### src/rtl/panda_pkg.sv
// Shared types for the panda execute stage: divider operator and FSM state.
package panda_pkg;

  typedef enum logic [1:0] {
    DIV_DIV  = 2'd0,
    DIV_DIVU = 2'd1,
    DIV_REM  = 2'd2,
    DIV_REMU = 2'd3
  } div_operator_e;

  typedef enum logic [1:0] {
    IDLE = 2'd0,
    CALC = 2'd1,
    FIX  = 2'd2,
    DONE = 2'd3
  } div_state_e;

endpackage

### src/rtl/panda_divider.sv
// Iterative radix-2 restoring divider for RV32M DIV/DIVU/REM/REMU; Width+2 cycles (special cases 1).
// No output back-pressure: valid_o is a one-cycle pulse; ready_o is low while busy.
module panda_divider
  import panda_pkg::*;
#(
  parameter int Width = 32
) (
  input  logic             clk_i,
  input  logic             rst_i,
  input  logic             valid_i,
  output logic             ready_o,
  input  logic             kill_i,
  input  div_operator_e    operator_i,
  input  logic [Width-1:0] operand_a_i,
  input  logic [Width-1:0] operand_b_i,
  output logic             valid_o,
  output logic [Width-1:0] result_o
);

  localparam int CntW = $clog2(Width);
  localparam logic [Width-1:0] MinVal = {1'b1, {(Width-1){1'b0}}};

  div_state_e       state_q, state_d;
  div_operator_e    op_q, op_d;
  logic             sign_a_q, sign_a_d, sign_b_q, sign_b_d;
  logic [Width-1:0] rem_q, rem_d, quo_q, quo_d, dvs_q, dvs_d, result_q, result_d;
  logic [CntW-1:0]  cnt_q, cnt_d;

  logic             accept, signed_op, is_div_in, a_neg, b_neg, div_by_zero, overflow;
  logic [Width-1:0] abs_a, abs_b;
  logic [Width:0]   shifted, trial;

  assign ready_o  = (state_q == IDLE);
  assign valid_o  = (state_q == DONE);
  assign result_o = result_q;

  assign accept      = valid_i && ready_o && !kill_i;
  assign signed_op   = (operator_i == DIV_DIV) || (operator_i == DIV_REM);
  assign is_div_in   = (operator_i == DIV_DIV) || (operator_i == DIV_DIVU);
  assign a_neg       = signed_op && operand_a_i[Width-1];
  assign b_neg       = signed_op && operand_b_i[Width-1];
  assign abs_a       = a_neg ? -operand_a_i : operand_a_i;
  assign abs_b       = b_neg ? -operand_b_i : operand_b_i;
  assign div_by_zero = (operand_b_i == '0);
  assign overflow    = signed_op && (operand_a_i == MinVal) && (operand_b_i == '1);

  // Partial remainder is always below the divisor, so Width+1 bits hold the shifted value.
  assign shifted = {rem_q, quo_q[Width-1]};
  assign trial   = shifted - {1'b0, dvs_q};

  always_comb begin
    state_d  = state_q;
    op_d     = op_q;
    sign_a_d = sign_a_q;
    sign_b_d = sign_b_q;
    rem_d    = rem_q;
    quo_d    = quo_q;
    dvs_d    = dvs_q;
    cnt_d    = cnt_q;
    result_d = result_q;
    if (kill_i) begin
      state_d = IDLE;
    end else begin
      unique case (state_q)
        IDLE: begin
          if (accept) begin
            op_d     = operator_i;
            sign_a_d = a_neg;
            sign_b_d = b_neg;
            dvs_d    = abs_b;
            if (div_by_zero) begin
              result_d = is_div_in ? '1 : operand_a_i;
              state_d  = DONE;
            end else if (overflow) begin
              result_d = is_div_in ? MinVal : '0;
              state_d  = DONE;
            end else begin
              rem_d   = '0;
              quo_d   = abs_a;
              cnt_d   = CntW'(Width - 1);
              state_d = CALC;
            end
          end
        end
        CALC: begin
          rem_d = trial[Width] ? shifted[Width-1:0] : trial[Width-1:0];
          quo_d = {quo_q[Width-2:0], ~trial[Width]};
          cnt_d = cnt_q - CntW'(1);
          if (cnt_q == '0) state_d = FIX;
        end
        FIX: begin
          unique case (op_q)
            DIV_DIV:  result_d = (sign_a_q ^ sign_b_q) ? -quo_q : quo_q;
            DIV_DIVU: result_d = quo_q;
            DIV_REM:  result_d = sign_a_q ? -rem_q : rem_q;
            DIV_REMU: result_d = rem_q;
          endcase
          state_d = DONE;
        end
        DONE: state_d = IDLE;
      endcase
    end
  end

  always_ff @(posedge clk_i) begin
    if (rst_i) begin
      state_q  <= IDLE;
      op_q     <= DIV_DIV;
      sign_a_q <= 1'b0;
      sign_b_q <= 1'b0;
      rem_q    <= '0;
      quo_q    <= '0;
      dvs_q    <= '0;
      cnt_q    <= '0;
      result_q <= '0;
    end else begin
      state_q  <= state_d;
      op_q     <= op_d;
      sign_a_q <= sign_a_d;
      sign_b_q <= sign_b_d;
      rem_q    <= rem_d;
      quo_q    <= quo_d;
      dvs_q    <= dvs_d;
      cnt_q    <= cnt_d;
      result_q <= result_d;
    end
  end

endmodule
### config.mk
export PLATFORM = ihp-sg13g2
export DESIGN_NAME = panda_divider
export DESIGN_NICKNAME = d
export VERILOG_FILES = /design/src/rtl/panda_pkg.sv /design/src/rtl/panda_divider.sv
export SDC_FILE = /design/constraint.sdc
export NUM_CORES = 1
export LEC_CHECK = 0
export BUFFER_PORTS_ARGS = -buffer_cell sg13g2_buf_4
export CAP_MARGIN = 20
export CORE_MARGIN = 20
export CORE_UTILIZATION = 55
export CTS_CLUSTER_SIZE = 4
export DETAILED_ROUTE_END_ITERATION = 6
export GPL_ROUTABILITY_DRIVEN = 0
export GPL_TIMING_DRIVEN = 1
export PLACE_DENSITY = 0.78
export SLEW_MARGIN = 20
export SYNTH_ARGS = -nofsm -noshare
export SYNTH_HDL_FRONTEND = slang
export SYNTH_SLANG_ARGS = --single-unit
### constraint.sdc
create_clock -name clk_i -period 2.7 [get_ports clk_i]
set_clock_uncertainty 0.15 [all_clocks]
set_input_delay 0.27 -clock clk_i [delete_from_list [all_inputs] [get_ports clk_i]]
set_output_delay 0.27 -clock clk_i [all_outputs]
set_load 0.01 [all_outputs]
==> summary.md, run 1 <==
| Metric | Value |
|---|---|
| Routed wire length per instance | 23.4 um |
| Boundary Pins | 104 |
| Worst-path fanout max | 4 |
| Metal3 wire length | 19100 um |
| Vias in the first global route | 11500 |
| Max-fanout violation count | 1 |
| YS warnings | 1 |
| R2R Setup Slk | 0.07 ns |
| Gr usage total | 0.112 |
| Synthesized area | 0.0209 mm2 |
| Buffers on Ports | 103 |
| Clock buffer depth | 3 |
| H-tree lvl count | 5 |
| DRT antenna net count | 0 |
| First-pass GRT wire length | 73700 um |
| Final slew viol count | 0 |
| Die area | 0.0552 mm2 |
| Critical Path AT | 2.72 ns |
| PwrDens | 252 mW/mm2 |
| TritonRoute pass-1 iters | 5 |
| DIE HEIGHT | 235 um |
| Violated checks | max-fanout violations |
| Rows | 50 |
| Pleak | 843 nW |
| Latest clock arrival within the worst-skew pair | 0.37 ns |
| Clk root buf | buf_8 |
| Setup crit start | quo_q[3] |
| Synthesis-to-finish area growth | 22.9% |
| Final net count | 2073 |
| CP most frequent cell | or4_1 |
| Clock-pin slew of the registers on the worst-case setup and hold paths | 0.03 ns |
| Via count | 11900 |
| Synthesized area per cell | 12.7 um2 |
| Tap Count | 0 |
| Crit path largest cell delay | 0.27 ns |
| Unrepaired setup endpoints after global routing | true |
| Peak VDD IR | 0.00740 V |
| Initial antenna violation count | 0 |
| Crit Reg-Reg Endpoint | result_o[31] |
| Final WL | 47100 um |
| Slew @ Worst Pin | 0.381 ns |
| Req. time, crit path | 2.79 ns |
| Congestion Overflow GR | 0 |
| Initial core utilization | 0.568 |
| Achievable clock frequency | 380 MHz |
| Worst Setup End Kind | flip-flop |
| Worst-case reg-to-reg path depth | 15 |
| Outcome | complete, but fails checks |
| CTS Sinks | 139 |
| Ant diodes | 0 |
| Leading register cell type out of synthesis | dfrbpq_1 |
| Setup crit start kind | flip-flop |
| HPWL after DPL | 37300 um |
| Worst hold slack | 0.0312 ns |
| Setup CP Type | flip-flop to flip-flop |
| Starting DRT DRC Count | 666 |
| Crit-path cells | nor4_2, and4_1, and4_1, nand3b_1, or4_1, or4_1, or4_1, nor3_2, nand2_2, nor3_2, nor2_2, xnor2_1, a221oi_1, a21oi_1, nor2_1 |
| Syn Inst Count | 1642 |
| Tot Pwr | 6.48 mW |
| Share of layout cells above drive strength 1 | 0.123 |
| Final Hold Fails | 0 |
| Post-synthesis sequential area ratio | 0.326 |
| Largest net degree at the start of global routing | 17 |
| Commonest non-fill, non-tap cell in the layout | nor2_1 |
| Final worst-path cycle share | 0.975 |
| Synth Register Bits | 139 |
| TritonCTS buffer count | 49 |
| Routed length on Metal4 | 2880 um |
| Hold Path Class | input pin to flip-flop |
| Via-per-instance ratio | 5.93 |
| Core footprint | 0.0367 mm2 |
| Metal2 wire length | 25100 um |
| CP endpoint | result_o[31] |
| Fillers | 1837 |
| Max-cap check violation count | 0 |
| Worst R2R Start | quo_q[3] |
| CTS tree | done |
| Final min period | 2.63 ns |
| DRC Markers | 0 |
| Count of final setup violators | 0 |
| Slowest CP cell | or4_1 |
| Horiz. Die Dim | 235 um |
| Commonest non-fill, non-tap cells in the layout | nor2_1 (289), a21oi_1 (210), buf_1 (172) |
| Post-synthesis cell type count | 38 |
| Slew headroom | 0.848 |
what timing repair did:
item / 4_1_cts / 5_1_grt
hold endpoints to repair: 4 / 0
hold buffers: 3 / 0
gates resized for setup: 0 / 51
setup endpoints to repair: 0 / 34
setup buffers: 0 / 12
power breakdown:
part	internal (mW)	switching, mW	total (mW)
registers	2.88	0.0519	2.94
logic	0.439	0.540	0.979
clock network	1.77	0.793	2.56
total	5.09	1.39	6.48
how the worst min path moves through the flow:
stage | startpoint | endpoint | slack (ns) | cells after the start
detailed placement | quo_q[7] | quo_q[7] | 0.15 | 2
global placement | quo_q[7] | quo_q[7] | 0.14 | 2
floorplan | quo_q[7] | quo_q[7] | 0.13 | 2
global route | operand_b_i[24] | dvs_q[24] | 0.009 | 5
finish | operand_b_i[16] | dvs_q[16] | 0.03 | 5
CTS | operand_b_i[26] | dvs_q[26] | 0.006 | 5
synthesized netlist by cell type, types with 10 or more instances:
library cell | number | area (um2)
xnor2_1 | 122 | 1770
a21oi_1 | 212 | 1920
nor2b_1 | 45 | 408
buf_2 | 15 | 136
buf_1 | 103 | 748
a221oi_1 | 20 | 290
nor3_1 | 38 | 345
nand2_1 | 121 | 878
dfrbpq_1 | 139 | 6810
a21o_1 | 11 | 140
xor2_1 | 58 | 842
nor4_1 | 11 | 120
o21ai_1 | 107 | 971
nand4_1 | 17 | 185
buf_8 | 10 | 236
a22oi_1 | 33 | 358
nor2_1 | 312 | 2260
and2_1 | 13 | 118
inv_1 | 105 | 572
nand2b_1 | 46 | 417
nand3_1 | 30 | 272
metrics by stage:
stage | setup TNS (ns) | util | instance area, um2 | worst slack (ns) | cells
floorplan | 0 | - | 21900 | 0.122 | 1780
global placement | -0.0684 | 0.645 | 23700 | -0.0155 | 1937
detailed placement | -1.81 | 0.645 | 23700 | -0.0907 | 1937
CTS | 0 | 0.689 | 25300 | 0.0132 | 2000
global route | -0.409 | 0.699 | 25700 | -0.0971 | 2012
finish | 0 | 0.699 | 25700 | 0.0687 | 2012
cells by family (layout without fill, tap and decap cells):
| kind of cell | after synthesis | count (layout) | share of synthesized area |
|---|---|---|---|
| buffers and inverters | 241 | 473 | 0.0866 |
| xor gates and xnor gates | 180 | 180 | 0.125 |
| DFF | 139 | 139 | 0.326 |
| muxes | 1 | 1 | 0.000869 |
| other | 1 | 139 | 0.000348 |
| and+or+nand+nor | 695 | 695 | 0.283 |
| AOI/OAI and AO/OA | 385 | 385 | 0.178 |
state kept, by name (all words and copies together) (netlist names), 2 cells and up:
signal / count
cnt_q: 5
dvs_q: 32
op_q: 2
quo_q: 32
rem_q: 32
result_o: 32
state_q: 2
worst max-delay path, delay by kind of cell, from the launching register on:
kind / cells / cell delay (ns)
AOI/OAI and AO/OA: 2 / 0.27
xor gates and xnor gates: 1 / 0.12
DFF: 1 / 0.18
and+or+nand+nor: 12 / 1.77
layer usage:
| layer | vias to the layer above | part of all wire | track usage |
|---|---|---|---|
| Metal5 | - | 0 | 0 |
| Metal4 | 0 | 0.061 | 0.00525 |
| Metal3 | 432 | 0.40 | 0.163 |
| Metal2 | 5376 | 0.53 | 0.295 |
| Metal1 | 6125 | - | - |
final cells by class:
type,count,area (um2),area share
inverter,105,572,0.0223
sequential,139,6820,0.266
tie,139,1010,0.0393
multi-input combinational,1261,12400,0.483
clock inverter,11,59.9,0.00233
timing repair buffer,308,3310,0.129
clock buffer,49,1500,0.0586
Power figures use the tool's default switching activity.
==> run 2: changes to the inputs <==
--- a/config.mk
+++ b/config.mk
@@ -5,7 +5,7 @@
 export SDC_FILE = /design/constraint.sdc
 export NUM_CORES = 1
 export LEC_CHECK = 0
-export BUFFER_PORTS_ARGS = -buffer_cell sg13g2_buf_4
+export BUFFER_PORTS_ARGS = -buffer_cell sg13g2_buf_2
 export CAP_MARGIN = 20
 export CORE_MARGIN = 20
 export CORE_UTILIZATION = 55
==> constraint.sdc (replaced) <==
create_clock -name clk_i -period 2.7 [get_ports clk_i]
set_clock_uncertainty 0.15 [all_clocks]
set_input_delay 0.27 -clock clk_i [delete_from_list [all_inputs] [get_ports clk_i]]
set_output_delay 0.27 -clock clk_i [all_outputs]
set_load 0.1 [all_outputs]
==> summary.md, run 2 (same netlist as run 1, synthesis figures left out) <==
| Metric | Value |
|---|---|
| Core footprint | 0.0367 mm2 (unchanged) |
| Worst-path fanout max | 7 (+3) |
| Initial core utilization | 0.568 (unchanged) |
| Via-per-instance ratio | 5.94 (+0.20%) |
| Peak VDD IR | 0.00652 V (-12%) |
| Clock buffer depth | 3 (unchanged) |
| Buffers on Ports | 103 (unchanged) |
| Crit path largest cell delay | 0.23 ns (-0.04 ns) |
| Slew @ Worst Pin | 0.404 ns (+0.0234 ns) |
| Gr usage total | 0.113 (+0.00110) |
| Share of layout cells above drive strength 1 | 0.126 (+0.00296) |
| Commonest non-fill, non-tap cells in the layout | nor2_1 (291), buf_1 (226), a21oi_1 (202) |
| CP most frequent cell | o21ai_1 |
| Unrepaired setup endpoints after global routing | true |
| Die area | 0.0552 mm2 (unchanged) |
| Worst hold stages | 5 (unchanged) |
| Worst Setup End Kind | flip-flop |
| Fillers | 1768 (-3.8%) |
| WP buf/inv | 6 (+6) |
| Violated checks | max-fanout violations, negative setup slack |
| CTS Sinks | 139 (unchanged) |
| Boundary Pins | 104 (unchanged) |
| Final Hold Fails | 0 (unchanged) |
| Worst-case reg-to-reg path depth | 20 (+5) |
| Instance count on the critical path | 20 (+5) |
| Tap Count | 0 (unchanged) |
| Rows | 50 (unchanged) |
| Hold Path Class | input pin to flip-flop |
| DRT antenna net count | 0 (unchanged) |
| Slew headroom | 0.839 (-0.00933) |
| H-tree lvl count | 5 (unchanged) |
| Clk root buf | buf_8 |
| DIE HEIGHT | 235 um (unchanged) |
| Horiz. Die Dim | 235 um (unchanged) |
| Routed wire length per instance | 23.6 um (+0.86%) |
| Outcome | complete, but fails checks |
| Pleak | 839 nW (-0.42%) |
| Synthesis-to-finish area growth | 24.1% |
| Vias in the first global route | 11600 (+0.63%) |
| Multi-input logic area | 0.0124 mm2 (+0.34%) |
| Initial antenna violation count | 0 (unchanged) |
| Achievable clock frequency | 354 MHz (-6.8%) |
| Ant diodes | 0 (unchanged) |
| Final slew viol count | 0 (unchanged) |
| Clock-pin slew of the registers on the worst-case setup and hold paths | 0.03 ns (about the same) |
| Commonest non-fill, non-tap cell in the layout | nor2_1 |
| Final WL | 49000 um (+4.1%) |
| TritonCTS buffer count | 49 (unchanged) |
| Final worst-path cycle share | 1.05 (+0.0711) |
| HPWL after DPL | 37300 um (about the same) |
| Final net count | 2137 (+3.1%) |
| Latest clock arrival within the worst-skew pair | 0.37 ns (about the same) |
| CTS tree | done |
| Slowest CP cell | or4_1 |
| DRC Markers | 0 (unchanged) |
| Non-Filler Instances | 2076 (+3.2%) |
| TritonRoute pass-1 iters | 5 (unchanged) |
| Final worst slack | -0.123 ns (-0.192 ns) |
| First-pass GRT wire length | 74500 um (+1.1%) |
| CP top delay family | compound AO/OA/AOI/OAI gates |
| Largest net degree at the start of global routing | 17 (unchanged) |
| Req. time, crit path | 2.80 ns (about the same) |
| Final min period | 2.82 ns (+0.192 ns) |
| Worst hold slack | 0.0422 ns (+0.0110 ns) |
| Max-fanout violation count | 1 (unchanged) |
| Setup CP Type | flip-flop to flip-flop |
| Via count | 12300 (+3.4%) |
| PwrDens | 252 mW/mm2 (-0.19%) |
| DP Cell Count | 1943 (+0.31%) |
| Starting DRT DRC Count | 891 (+34%) |
| Setup crit start kind | flip-flop |
| Register area | 0.00682 mm2 (about the same) |
| Dpl ws | -0.0579 ns (+0.0328 ns) |
| Count of final setup violators | 29 (+29) |
| Critical Path AT | 2.92 ns (+0.20 ns) |
| Congestion Overflow GR | 0 (unchanged) |
| Final TNS setup | -1.45 ns (-1.45 ns) |
| Max-cap check violation count | 0 (unchanged) |
| Crit-path cells | buf_8, nand2b_2, a221oi_1, buf_1, o21ai_1, o21ai_1, o21ai_1, o21ai_1, nand4_1, and3_1, a21o_1, and4_1, or4_1, buf_8, buf_16, buf_2, nor2_2, xnor2_1, a22oi_1, inv_1 |
run 2: changes by cell type in the layout (fill, tap and decap cells not counted), sizes merged:
cell,delta
buf,+63
dlygate4sd3,+1
run 2: final cells by class:
cell class,count,area share
clock buffer,49,0.0580
clock inverter,11,0.00231
inverter,105,0.0220
multi-input combinational,1261,0.480
sequential,139,0.263
tie,139,0.0389
timing repair buffer,372,0.136
run 2: repair_timing:
action | in CTS | in global routing
resized for setup | 2 | 66
hold endpoints to repair | 5 | 0
setup buffers | 1 | 71
endpoints found under the setup margin | 11 | 39
pin swaps | 1 | 56
hold buffers | 4 | 0
cloned | 0 | 0
run 2: final timing paths:
path | from | endpoint | slack (ns)
worst max-delay path | rem_q[0] | rem_q[11] | -0.12
worst min-delay path | operand_b_i[21] | dvs_q[21] | 0.04
worst max register to register | rem_q[0] | rem_q[11] | -0.12
worst min register to register | result_o[25] | result_o[25] | 0.16
run 2: report_power, final:
| group | internal, mW | total, mW | switching (mW) |
|---|---|---|---|
| logic | 0.452 | 1.03 | 0.574 |
| registers | 2.88 | 2.93 | 0.0506 |
| clock network | 1.77 | 2.57 | 0.798 |
run 2: per-layer routing:
metal	routed length, um	GRT usage	vias up
Metal1	-	-	6261
Metal4	3290	0.00262	4
Metal2	26000	0.300	5528
Metal5	63	0	-
Metal3	19600	0.165	544
run 2: worst register-to-register path, stage delays in order, from the launching register on:
cell,delay (ns)
dfrbpq_2,0.21
buf_8,0.09
nand2b_2,0.05
a221oi_1,0.18
buf_1,0.12
o21ai_1,0.07
o21ai_1,0.14
o21ai_1,0.17
o21ai_1,0.12
nand4_1,0.19
and3_1,0.14
a21o_1,0.15
and4_1,0.11
or4_1,0.23
buf_8,0.13
buf_16,0.09
buf_2,0.07
nor2_2,0.07
xnor2_1,0.10
a22oi_1,0.08
inv_1,0.04
run 2: per-stage QoR:
step / util / power, mW / cell area, um2
2_1_floorplan: - / 3.58 / 21900
3_3_place_gp: 0.635 / 3.81 / 23300
4_1_cts: 0.679 / 6.40 / 25000
5_1_grt: 0.706 / 6.76 / 25900
3_5_place_dp: 0.635 / 3.83 / 23300
6_report: 0.706 / 6.53 / 25900
